===== config.mk =====
export PLATFORM = ihp-sg13g2
export DESIGN_NAME = axi_rd_arbiter2
export DESIGN_NICKNAME = d
export VERILOG_FILES = /design/src/rtl/axi_rd_arbiter2.sv
export SDC_FILE = /design/constraint.sdc
export NUM_CORES = 1
export LEC_CHECK = 0
export BUFFER_PORTS_ARGS = -buffer_cell sg13g2_buf_2
export CAP_MARGIN = 30
export CELL_PAD_IN_SITES_DETAIL_PLACEMENT = 1
export CELL_PAD_IN_SITES_GLOBAL_PLACEMENT = 2
export CORE_ASPECT_RATIO = 1.2
export CORE_MARGIN = 22
export CORE_UTILIZATION = 25
export CTS_BUF_LIST = sg13g2_buf_4 sg13g2_buf_8
export CTS_CLUSTER_SIZE = 6
export DETAILED_ROUTE_END_ITERATION = 6
export GPL_TIMING_DRIVEN = 0
export MAX_ROUTING_LAYER = Metal4
export PLACE_DENSITY_LB_ADDON = 0.3
export SKIP_CTS_REPAIR_TIMING = 1
export SYNTH_ARGS = -nofsm -noshare
export SYNTH_HDL_FRONTEND = slang
export SYNTH_SLANG_ARGS = --single-unit

===== constraint.sdc =====
create_clock -name clock -period 1.1 [get_ports clock]
set_input_delay 0.11 -clock clock [delete_from_list [all_inputs] [get_ports clock]]
set_output_delay 0.11 -clock clock [all_outputs]
set_load 0.005 [all_outputs]

===== src/rtl/axi_rd_arbiter2.sv =====
// rtl/axi_rd_arbiter2.sv - 2:1 round-robin AXI4 read arbiter, one burst in flight
module axi_rd_arbiter2 #(
    parameter int ADDRS    = 29,
    parameter int ID_WIDTH = 4,
    parameter int WIDTH    = 32
) (
    input  logic                clock,
    input  logic                arst_n,
    input  logic                s0_arvalid_i,
    output logic                s0_arready_o,
    input  logic [ADDRS-1:0]    s0_araddr_i,
    input  logic [ID_WIDTH-1:0] s0_arid_i,
    input  logic [7:0]          s0_arlen_i,
    input  logic [1:0]          s0_arburst_i,
    output logic                s0_rvalid_o,
    input  logic                s0_rready_i,
    output logic                s0_rlast_o,
    output logic [1:0]          s0_rresp_o,
    output logic [ID_WIDTH-1:0] s0_rid_o,
    output logic [WIDTH-1:0]    s0_rdata_o,
    input  logic                s1_arvalid_i,
    output logic                s1_arready_o,
    input  logic [ADDRS-1:0]    s1_araddr_i,
    input  logic [ID_WIDTH-1:0] s1_arid_i,
    input  logic [7:0]          s1_arlen_i,
    input  logic [1:0]          s1_arburst_i,
    output logic                s1_rvalid_o,
    input  logic                s1_rready_i,
    output logic                s1_rlast_o,
    output logic [1:0]          s1_rresp_o,
    output logic [ID_WIDTH-1:0] s1_rid_o,
    output logic [WIDTH-1:0]    s1_rdata_o,
    output logic                m_arvalid_o,
    input  logic                m_arready_i,
    output logic [ADDRS-1:0]    m_araddr_o,
    output logic [ID_WIDTH-1:0] m_arid_o,
    output logic [7:0]          m_arlen_o,
    output logic [1:0]          m_arburst_o,
    input  logic                m_rvalid_i,
    input  logic                m_rlast_i,
    input  logic [1:0]          m_rresp_i,
    input  logic [ID_WIDTH-1:0] m_rid_i,
    input  logic [WIDTH-1:0]    m_rdata_i,
    output logic                m_rready_o,
    output logic                err_o
);
    localparam logic [1:0] S_IDLE = 2'd0;
    localparam logic [1:0] S_ADDR = 2'd1;
    localparam logic [1:0] S_DATA = 2'd2;

    logic [1:0]          state_q, state_d;
    logic                prio_q, prio_d;
    logic                grant_q, grant_d;
    logic [7:0]          cnt_q, cnt_d;
    logic [7:0]          len_q, len_d;
    logic [ADDRS-1:0]    addr_q, addr_d;
    logic [ID_WIDTH-1:0] id_q, id_d;
    logic [1:0]          burst_q, burst_d;
    logic                err_q, err_d;

    logic in_idle, in_data, sel, ar_take, r_beat;

    assign in_idle = (state_q == S_IDLE);
    assign in_data = (state_q == S_DATA);
    // prio_q only matters on a tie; a lone requester always wins
    assign sel     = (s0_arvalid_i && s1_arvalid_i) ? prio_q : s1_arvalid_i;
    assign ar_take = in_idle && arst_n && (s0_arvalid_i || s1_arvalid_i);

    assign s0_arready_o = ar_take && !sel;
    assign s1_arready_o = ar_take && sel;

    assign m_arvalid_o = (state_q == S_ADDR);
    assign m_araddr_o  = addr_q;
    assign m_arid_o    = id_q;
    assign m_arlen_o   = len_q;
    assign m_arburst_o = burst_q;

    assign m_rready_o  = in_data && (grant_q ? s1_rready_i : s0_rready_i);
    assign s0_rvalid_o = in_data && !grant_q && m_rvalid_i;
    assign s1_rvalid_o = in_data && grant_q && m_rvalid_i;
    assign r_beat      = m_rvalid_i && m_rready_o;

    assign s0_rlast_o = m_rlast_i;
    assign s0_rresp_o = m_rresp_i;
    assign s0_rid_o   = m_rid_i;
    assign s0_rdata_o = m_rdata_i;
    assign s1_rlast_o = m_rlast_i;
    assign s1_rresp_o = m_rresp_i;
    assign s1_rid_o   = m_rid_i;
    assign s1_rdata_o = m_rdata_i;

    assign err_o = err_q;

    always_comb begin
        state_d = state_q;
        prio_d  = prio_q;
        grant_d = grant_q;
        cnt_d   = cnt_q;
        len_d   = len_q;
        addr_d  = addr_q;
        id_d    = id_q;
        burst_d = burst_q;
        err_d   = err_q;
        case (state_q)
            S_IDLE: begin
                if (ar_take) begin
                    grant_d = sel;
                    cnt_d   = 8'd0;
                    addr_d  = sel ? s1_araddr_i  : s0_araddr_i;
                    id_d    = sel ? s1_arid_i    : s0_arid_i;
                    len_d   = sel ? s1_arlen_i   : s0_arlen_i;
                    burst_d = sel ? s1_arburst_i : s0_arburst_i;
                    state_d = S_ADDR;
                end
            end
            S_ADDR: begin
                if (m_arready_i) state_d = S_DATA;
            end
            S_DATA: begin
                if (r_beat) begin
                    cnt_d = cnt_q + 8'd1;
                    // Flag a short or long burst; the burst still ends only on rlast
                    if ((m_rlast_i && cnt_q != len_q) || (!m_rlast_i && cnt_q == len_q))
                        err_d = 1'b1;
                    if (m_rlast_i) begin
                        state_d = S_IDLE;
                        prio_d  = ~grant_q;
                    end
                end
            end
            default: state_d = S_IDLE;
        endcase
    end

    always_ff @(posedge clock or negedge arst_n) begin
        if (!arst_n) begin
            state_q <= S_IDLE;
            prio_q  <= 1'b0;
            grant_q <= 1'b0;
            cnt_q   <= '0;
            len_q   <= '0;
            addr_q  <= '0;
            id_q    <= '0;
            burst_q <= '0;
            err_q   <= 1'b0;
        end else begin
            state_q <= state_d;
            prio_q  <= prio_d;
            grant_q <= grant_d;
            cnt_q   <= cnt_d;
            len_q   <= len_d;
            addr_q  <= addr_d;
            id_q    <= id_d;
            burst_q <= burst_d;
            err_q   <= err_d;
        end
    end
endmodule


==> results of run 1 <==
cell usage in the layout, fill, tap and decap left out:
| cell type | count |
|---|---|
| buf_2 | 227 |
| buf_1 | 101 |
| mux2_1 | 87 |
| dfrbpq_1 | 54 |
| buf_8 | 20 |
| xnor2_1 | 9 |
| o21ai_1 | 8 |
| buf_4 | 7 |
| nand4_1 | 6 |
| nand2_1 | 5 |
| nand3_1 | 5 |
| nor2_1 | 4 |
| and2_1 | 4 |
| inv_1 | 4 |
| buf_16 | 4 |
| and3_1 | 3 |
| or3_1 | 3 |
| a21oi_1 | 3 |
| nand2b_1 | 2 |
| or4_1 | 2 |
| a21o_1 | 2 |
| dfrbpq_2 | 2 |
| nor2b_1 | 1 |
| nor2b_2 | 1 |
| mux2_2 | 1 |
| or2_1 | 1 |
| nor2_2 | 1 |
| xor2_1 | 1 |
| and4_1 | 1 |
| nand3b_1 | 1 |
| a22oi_1 | 1 |
| nor3_1 | 1 |
power by group:
group	total, uW	switching, uW	internal (uW)
Combinational	2820	1010	1810
Sequential	4360	363	3990
Clock	1090	489	603
stage by stage:
step                      hold WS [ns]  total power (uW)  setup WS [ns]  util, %
after global placement           0.293              6820         -0.644     34.5
after global routing             0.121              8720         -0.151     38.3
final                            0.131              8270        -0.0686     38.3
after CTS                        0.124              8040          -1.03     36.1
after detailed placement         0.299              6930          -1.02     35.2
after floorplan                  0.207              5550          0.135        -
final timing paths:
check / from / end / slack (ns) / cells past startpoint
min in group clock: m_arready_i / state_q[0]$_DFFE_PN0P_ / 0.13 / 3
worst max register to register: state_q[1]$_DFFE_PN0P_ / m_araddr_o[4]$_DFFE_PN0P_ / -0.01 / 7
worst min-delay path: arst_n / m_arlen_o[5]$_DFFE_PN0P_ / 0.13 / 1
worst max-delay path: state_q[1]$_DFFE_PN0P_ / s0_arready_o / -0.07 / 9
worst min register to register: prio_q$_DFFE_PN0P_ / prio_q$_DFFE_PN0P_ / 0.30 / 2
max in group asynchronous: arst_n / m_araddr_o[7]$_DFFE_PN0P_ / 0.32 / 4
cell type report:
class | count | share of cell area (%)
Clock buffer | 9 | 2.47
Buffer | 90 | 9.21
Sequential cell | 56 | 31.9
Inverter | 4 | 0.253
Timing Repair Buffer | 260 | 29.5
Multi-Input combinational cell | 153 | 26.6
registers in the layout, indices dropped and copies added, names as in the netlist:
signal,flops
state_q,2
grant_q,1
prio_q,1
m_araddr_o,29
m_arburst_o,2
cnt_q,8
m_arid_o,4
m_arlen_o,8
err_o,1
kinds of logic (layout without fill, tap and decap cells):
group / Yosys count / count (layout) / synth area share (%)
muxes: 88 / 88 / 27.8
AOI/OAI and AO/OA: 14 / 14 / 2.37
xor gates and xnor gates: 10 / 10 / 2.53
DFF: 56 / 56 / 47.8
and+or+nand+nor: 41 / 41 / 7.14
buffers and inverters: 94 / 363 / 12.4
routing by layer:
layer   vias to the layer above  global-route usage [%]  wire length (um)
Metal1                     1556                       -                 -
Metal3                        6                    11.2              9280
Metal5                        -                       -                 0
Metal4                        0                       0                23
Metal2                     1249                    15.8             10200
worst max-delay path: cells and delay by family (launching register included):
kind | cells | cell delay [ns]
flip-flops | 1 | 0.19
buffers and inverters | 6 | 0.41
AND/OR/NAND/NOR | 3 | 0.27
==> impl_metrics.tcl, run 1 <==
set metrics [dict create \
    status "finished, violations left" \
    violations "setup timing" \
    cap_violations 0 \
    cp_max_fo 7 \
    setup_viol 8 \
    track_usage_pct 9.19 \
    maxSlewHeadroom_pct 90.2 \
    clockRootBuffer "buf_8" \
    fp.dieW_um 182 \
    syn_area_um2 5740 \
    yosys_warnings 1 \
    synth_ff_type "dfrbpq_1" \
    rsz0062_at_grt "true" \
    grt_overflow 0 \
    worstSetupEndpointType "primary output" \
    required_ns 0.99 \
    numCtsBuffers 9 \
    taps 0 \
    io_buffer_count 222 \
    clk_latency_ns 0.18 \
    dr.pass1.iters 4 \
    synth.avg_cell_area_um2 19.0 \
    powerDensity_nw_per_um2 961 \
    final_max_slew_viol_count 0 \
    core_um2 22500 \
    gp_congestion 0.808 \
    worstPathArrival_ns 1.06 \
    multiInputGateArea_um2 2290 \
    wirelength_mm 19.5 \
    clk_path_buf_depth 2 \
    drive_gt1_share_pct 46.0 \
    die_h_um 210 \
    clock_sinks 56 \
    fin_skew_ns 0.00303 \
    dieArea_um2 38300 \
    synth_common_cells "mux2_1, buf_1, dfrbpq_1" \
    grt_max_degree 9 \
    synthDistinctLibCells 27 \
    hpwl_mm 16.7 \
    synth-seq-area-share_pct 47.8 \
    post_dp_cell_area_um2 7910 \
    grt_pass1_wl_mm 26.9 \
    routedWlPerCell_um 34.1 \
    clk_pin_slew_ns 0.03 \
    setup_ws_ns -0.0686 \
    synth_cells 303 \
    cts_max_level 3 \
    initial_utilization_pct 25.6 \
    nets 707 \
    syn_nets 436 \
    grt_pass1_vias 3267 \
    design_area_um2 8610 \
    antenna_found_initial 0 \
    yosysTopAreaCell "dfrbpq_1" \
    drtAntennaViolNets 0 \
    routed_via_density 4.91 \
    fin_cells 572 \
    synth.most_common_cell "mux2_1" \
    cp_cell_sequence "nor2_2 -> and3_1 -> buf_8 -> buf_16 -> buf_16 -> buf_16 -> buf_16 -> and2_1 -> buf_2" \
    tightestPinTransition_ns 0.247 \
    drv_fanout 0 \
    area_growth_pct 49.9 \
    hold_class "in -> async" \
    antenna_cells 0 \
    seqCellArea_um2 2750 \
    drt_iter0_markers 99 \
    ys_ff_latch 56 \
    max_freq_ghz 0.856 \
    p_leak_uw 0.883 \
    cp-start-kind "register" \
    fin_crit_ns 1.17 \
    vias 2811 \
    synth_area_leaders "dfrbpq_1, mux2_1, buf_1" \
    worstSetupPathType "reg -> out" \
    fin_setup_tns_ns -0.101 \
    pin_count 261 \
    fill_cells 1601 \
    crit_slowest_cell "dfrbpq_2" \
    crit_top_cell "buf_16" \
    max_stage_delay_ns 0.19 \
    rows 43 \
    hold_viol_final 0 \
    ir_drop_uv 7590 \
    drc 0 \
    cts_tree "built" \
    dp.cells 546 \
    period_share_pct 106 \
    yosysTopAreaCellShare_pct 47.8 \
]
(Power assumes the default switching activity.)
==> run 2, diff against run 1 <==
--- a/config.mk
+++ b/config.mk
@@ -11,7 +11,7 @@
 export CELL_PAD_IN_SITES_GLOBAL_PLACEMENT = 2
 export CORE_ASPECT_RATIO = 1.2
 export CORE_MARGIN = 22
-export CORE_UTILIZATION = 25
+export CORE_UTILIZATION = 23
 export CTS_BUF_LIST = sg13g2_buf_4 sg13g2_buf_8
 export CTS_CLUSTER_SIZE = 6
 export DETAILED_ROUTE_END_ITERATION = 6
==> constraint.sdc (replaced) <==
create_clock -name clock -period 0.9 [get_ports clock]
set_input_delay 0.09 -clock clock [delete_from_list [all_inputs] [get_ports clock]]
set_output_delay 0.09 -clock clock [all_outputs]
set_load 0.005 [all_outputs]
==> run 2 against run 1 <==
The flow still finishes with violations (setup timing). Clock-buffer cell count unchanged. Final area rose by 6.9%. Total power up 28%. Wire length shrank 0.69%. Clock power is 27% higher. Critical endpoint is now m_arlen_o[0]$_DFFE_PN0P_.
==> impl_metrics.tcl, run 2 (synthesis gave the netlist of run 1 again) <==
set metrics [dict create \
    io_buffer_count 222 \
    rsz0062_at_grt "true" \
    cp-start-kind "register" \
    fin_crit_ns 1.16 \
    drive_gt1_share_pct 47.4 \
    fp.dieW_um 188 \
    taps 0 \
    hold_viol_final 0 \
    final_max_slew_viol_count 0 \
    drv_fanout 0 \
    total_power_uw 10600 \
    sw_frac_of_total_pct 22.3 \
    core_um2 24500 \
    grt_pass1_wl_mm 26.9 \
    fin_skew_ns 0.00392 \
    clk_latency_ns 0.18 \
    power_frac_seq_pct 50.3 \
    area_growth_pct 60.2 \
    antenna_found_initial 0 \
    largest_reg_flops 29 \
    gp_congestion 0.788 \
    internal-power_uw 8230 \
    routedWlPerCell_um 32.5 \
    final_common_cell "buf_2" \
    tightestPinTransition_ns 0.267 \
    p_switching_uw 2360 \
    worstSetupPathType "reg -> reg" \
    pre_cts_ws_ns -0.984 \
    p_leak_uw 0.979 \
    wirelength_mm 19.4 \
    worstPathArrival_ns 1.22 \
    numCtsBuffers 9 \
    pin_count 261 \
    rows 45 \
    max_stage_delay_ns 0.19 \
    status "finished, violations left" \
    routed_via_density 4.78 \
    vias 2844 \
    dr.pass1.iters 4 \
    hpwl_mm 16.8 \
    cts_tree "built" \
    worstSetupEndpointType "register" \
    die_h_um 217 \
    grt_pass1_vias 3293 \
    detail_route.wirelength.metal2_mm 10.4 \
    cp_cell_sequence "nor2_2 -> and3_1 -> buf_8 -> buf_16 -> buf_16 -> buf_16 -> buf_16 -> buf_2 -> buf_16 -> mux2_1" \
    grt_max_degree 9 \
    maxSlewHeadroom_pct 89.3 \
    powerDensity_nw_per_um2 1150 \
    wl_metal3_mm 8.89 \
    clockRootBuffer "buf_8" \
    clock_sinks 56 \
    antenna_cells 0 \
    p_comb_share_pct 36.7 \
    max_freq_ghz 0.866 \
    ir_drop_uv 11800 \
    fill_cells 1763 \
    fin_util_pct 37.6 \
    cts_max_level 3 \
    wl_metal4_um 18 \
    crit_slowest_cell "dfrbpq_2" \
    clk_path_buf_depth 2 \
    drc 0 \
    violations "setup timing" \
    grt_overflow 0 \
    power_frac_clock_pct 13.0 \
    cp_max_fo 5 \
    required_ns 0.96 \
    period_share_pct 128 \
    setup_ws_ns -0.255 \
    drtAntennaViolNets 0 \
    nets 724 \
    track_usage_pct 8.51 \
    clk_pin_slew_ns 0.03 \
    initial_utilization_pct 23.4 \
    final_cell_mix "buf_2, buf_1, mux2_1, dfrbpq_1, buf_8" \
    cap_violations 0 \
    setup_viol 59 \
    dieArea_um2 40900 \
    crit_top_cell "buf_16" \
    drt_iter0_markers 78 \
    hold_class "in -> reg" \
]
[run 2: changes by cell type in the layout (fill, tap and decap cells not counted), sizes merged]
cell	change
buf	+17
inv	+6
[run 2: cell type report]
cell class	instances	area (um^2)	share of cell area [%]
Multi-Input combinational cell	153	2320	25.2
Clock buffer	9	212	2.31
Sequential cell	56	2750	29.9
Clock inverter	6	32.7	0.355
Inverter	4	21.8	0.237
Buffer	90	914	9.94
Timing Repair Buffer	277	2950	32.1
[run 2: worst max-delay path: cells and delay by family (launching register included)]
kind	cells	cell delay (ns)
buffers and inverters	7	0.50
AND/OR/NAND/NOR	2	0.21
flip-flops	1	0.19
multiplexers	1	0.15
[run 2: stage by stage]
stage	TNS [ns]	hold slack [ns]	instances	instance area, um^2
finish	-9.55	0.117	595	9200
global route	-13.05	0.112	595	9200
CTS	-30.53	0.106	563	8200
detailed placement	-35.63	0.297	548	7950
global placement	-49.87	0.292	525	7790
floorplan	-1.12	0.187	303	5770
[run 2: power groups by stage]
| stage | clock network [uW] | logic, uW | registers, uW |
|---|---|---|---|
| finish | 1380 | 3880 | 5330 |
| global route | 1530 | 4210 | 5440 |
| detailed placement | 0 | 3140 | 5360 |
| CTS | 1440 | 3120 | 5350 |
| global placement | 0 | 3010 | 5350 |
| floorplan | 0 | 1540 | 5280 |
[run 2: metal layers]
| metal | part of all wire (%) | track usage (%) |
|---|---|---|
| Metal3 | 46 | 10.1 |
| Metal2 | 54 | 14.9 |
| Metal4 | 0.093 | 0 |
| Metal5 | 0 | - |
[run 2: path summary, 6_finish.rpt]
path / startpoint / endpoint / slack, ns / cells past startpoint
max in group asynchronous: arst_n / m_araddr_o[9]$_DFFE_PN0P_ / 0.18 / 4
setup / recovery: state_q[1]$_DFFE_PN0P_ / m_arlen_o[0]$_DFFE_PN0P_ / -0.26 / 10
hold reg to reg: prio_q$_DFFE_PN0P_ / prio_q$_DFFE_PN0P_ / 0.30 / 2
min in group asynchronous: arst_n / cnt_q[0]$_DFFE_PN0P_ / 0.34 / 3
hold / removal: m_arready_i / state_q[0]$_DFFE_PN0P_ / 0.12 / 3
setup reg to reg: state_q[1]$_DFFE_PN0P_ / m_arlen_o[0]$_DFFE_PN0P_ / -0.26 / 10
==> run 3, diff against run 2 <==
--- a/config.mk
+++ b/config.mk
@@ -5,14 +5,16 @@
 export SDC_FILE = /design/constraint.sdc
 export NUM_CORES = 1
 export LEC_CHECK = 0
+export ABC_AREA = 1
 export BUFFER_PORTS_ARGS = -buffer_cell sg13g2_buf_2
 export CAP_MARGIN = 30
 export CELL_PAD_IN_SITES_DETAIL_PLACEMENT = 1
 export CELL_PAD_IN_SITES_GLOBAL_PLACEMENT = 2
 export CORE_ASPECT_RATIO = 1.2
 export CORE_MARGIN = 22
-export CORE_UTILIZATION = 23
+export CORE_UTILIZATION = 21
 export CTS_BUF_LIST = sg13g2_buf_4 sg13g2_buf_8
+export CTS_CLUSTER_DIAMETER = 30
 export CTS_CLUSTER_SIZE = 6
 export DETAILED_ROUTE_END_ITERATION = 6
 export GPL_TIMING_DRIVEN = 0
==> run 3 against run 2 <==
The flow still finishes with violations (setup timing). Hold slack worse by 0.046 ns. First-iteration DRC count is 19% higher. Combinational power is 5.4% lower. Utilization is 2.2 points lower. Largest cell class unchanged. Non-clock buffer count is 3 higher. Total power is 3.4% lower. Register-to-register slack better by 0.02 ns. Highest routed layer is now Metal3. Sequential power is 3% lower. Area after synthesis is 0.25% higher. Cell count is 18% higher. Die area is 7.6% higher. Clock skew is 0.00097 ns lower.
==> impl_metrics.tcl, run 3 <==
set metrics [dict create \
    p_leak_uw 1.10 \
    clock_sinks 56 \
    max_freq_ghz 0.872 \
    synth-seq-area-share_pct 47.7 \
    final_common_cell "buf_2" \
    dr.pass1.iters 4 \
    busiest_layer "Metal2" \
    status "finished, violations left" \
    maxSlewHeadroom_pct 90.3 \
    yosys.area_share.simple_pct 30.9 \
    core_um2 26800 \
    syn_nets 552 \
    fin_crit_ns 1.15 \
    clockRootBuffer "buf_8" \
    fin_skew_ns 0.00295 \
    hpwl_mm 18.8 \
    rows 47 \
    largest_reg_flops 29 \
    io_buffer_count 222 \
    drc 0 \
    ir_drop_uv 14700 \
    yosysTopAreaCell "dfrbpq_1" \
    cp-start-kind "register" \
    ys_ff_latch 56 \
    drive_gt1_share_pct 46.5 \
    clk_path_buf_depth 2 \
    setup_ws_ns -0.247 \
    die_h_um 225 \
    synthMuxAreaShare_pct 0 \
    taps 0 \
    grt_overflow 0 \
    wirelength_mm 22.4 \
    synth_comb_area_leader "simple AND/OR/NAND/NOR gates" \
    worstSetupEndpointType "primary output" \
    required_ns 0.81 \
    grtUsagemetal4_pct 0 \
    gp_congestion 0.780 \
    drtAntennaViolNets 0 \
    synth_area_leaders "dfrbpq_1, nand2_1, buf_1" \
    track_usage_pct 9.18 \
    synthDistinctLibCells 21 \
    nets 840 \
    worstPathArrival_ns 1.06 \
    cp_max_fo 5 \
    pin_count 261 \
    numCtsBuffers 9 \
    synth_common_cells "nand2_1, buf_1, dfrbpq_1" \
    grt_pass1_wl_mm 31.4 \
    hold_class "in -> reg" \
    metal3_usage_pct 11.4 \
    period_share_pct 127 \
    syn_area_um2 5760 \
    initial_utilization_pct 21.5 \
    synth_ff_type "dfrbpq_1" \
    yosys_warnings 1 \
    hold_slack_ns 0.0706 \
    synth_cells 419 \
    global_route.usage.metal2_pct 15.4 \
    hold_viol_final 0 \
    synth_compound_area_share_pct 2.52 \
    vias 3407 \
    area_growth_pct 64.3 \
    cap_violations 0 \
    routedWlPerCell_um 31.7 \
    cts_tree "built" \
    final_cell_mix "buf_2, nand2_1, buf_1, dfrbpq_1, nand3_1" \
    worstSetupPathType "reg -> out" \
    clk_latency_ns 0.18 \
    clk_pin_slew_ns 0.04 \
    grt_pass1_vias 3811 \
    fill_cells 1997 \
    synth.avg_cell_area_um2 13.7 \
    post_dp_cell_area_um2 7950 \
    dieArea_um2 44000 \
    antenna_cells 0 \
    yosysTopAreaCellShare_pct 47.7 \
    final_max_slew_viol_count 0 \
    drv_fanout 0 \
    rsz0062_at_grt "true" \
    synth_xor_area_share_pct 1.76 \
    routed_via_density 4.83 \
    tightestPinTransition_ns 0.244 \
    violations "setup timing" \
    fp.dieW_um 195 \
    antenna_found_initial 0 \
    synth.most_common_cell "nand2_1" \
    design_area_um2 9460 \
    powerDensity_nw_per_um2 1080 \
    setup_viol 61 \
    grt_max_degree 9 \
    drt_iter0_markers 93 \
    cts_max_level 3 \
]
==> run 3: layout make-up <==
class | count | area (um^2) | share of cell area (%)
Timing Repair Buffer | 277 | 3150 | 33.3
Sequential cell | 56 | 2750 | 29.0
Multi-Input combinational cell | 250 | 2170 | 23.0
Buffer | 93 | 1050 | 11.1
Clock buffer | 9 | 212 | 2.24
Inverter | 20 | 125 | 1.32
==> run 3: stage by stage <==
step	total power (uW)	utilization, %	std cells	setup TNS (ns)	worst slack, ns
floorplan	6400	-	419	0	0.0102
global placement	7930	29.0	641	-62.15	-0.939
detailed placement	8070	29.7	665	-62.79	-1.26
CTS	9490	30.5	674	-51.01	-1.24
global route	10800	35.3	705	-14.14	-0.325
finish	10200	35.3	705	-9.87	-0.247
==> run 3: path summary, 6_finish.rpt <==
| path | startpoint | to | slack [ns] | cells after the start |
|---|---|---|---|---|
| setup / recovery | state_q[1]$_DFFE_PN0P_ | s1_arready_o | -0.25 | 9 |
| hold / removal | s0_arlen_i[7] | m_arlen_o[7]$_DFFE_PN0P_ | 0.07 | 3 |
| setup reg to reg | state_q[1]$_DFFE_PN0P_ | m_araddr_o[26]$_DFFE_PN0P_ | -0.24 | 11 |
| hold reg to reg | prio_q$_DFFE_PN0P_ | prio_q$_DFFE_PN0P_ | 0.30 | 2 |
| max in group asynchronous | arst_n | m_arid_o[1]$_DFFE_PN0P_ | 0.14 | 4 |
| min in group asynchronous | arst_n | prio_q$_DFFE_PN0P_ | 0.22 | 2 |
==> run 3: cell families (layout without fill, tap and decap cells) <==
kind of cell | after synthesis | in the layout
and+or+nand+nor | 228 | 228
buffers and inverters | 113 | 399
DFF | 56 | 56
AOI/OAI and AO/OA | 15 | 15
xor gates and xnor gates | 7 | 7
==> run 3: routing by layer <==
metal | routed length, um | part of all wire, %
Metal4 | 0 | 0
Metal3 | 10800 | 48
Metal5 | 0 | 0
Metal2 | 11600 | 52
==> run 3: power by group <==
group	internal, uW	switching [uW]	total, uW
sequential	4750	411	5160
clock	738	656	1400
combinational	2130	1540	3670
==> run 3: worst max-delay path, cell delays in order (launching register included) <==
cell and delay (ns):
dfrbpq_2 0.19, inv_4 0.03, nand4_1 0.11, buf_2 0.11, buf_1 0.07, nor2b_2 0.06
buf_8 0.10, buf_16 0.08, buf_16 0.06, buf_8 0.06
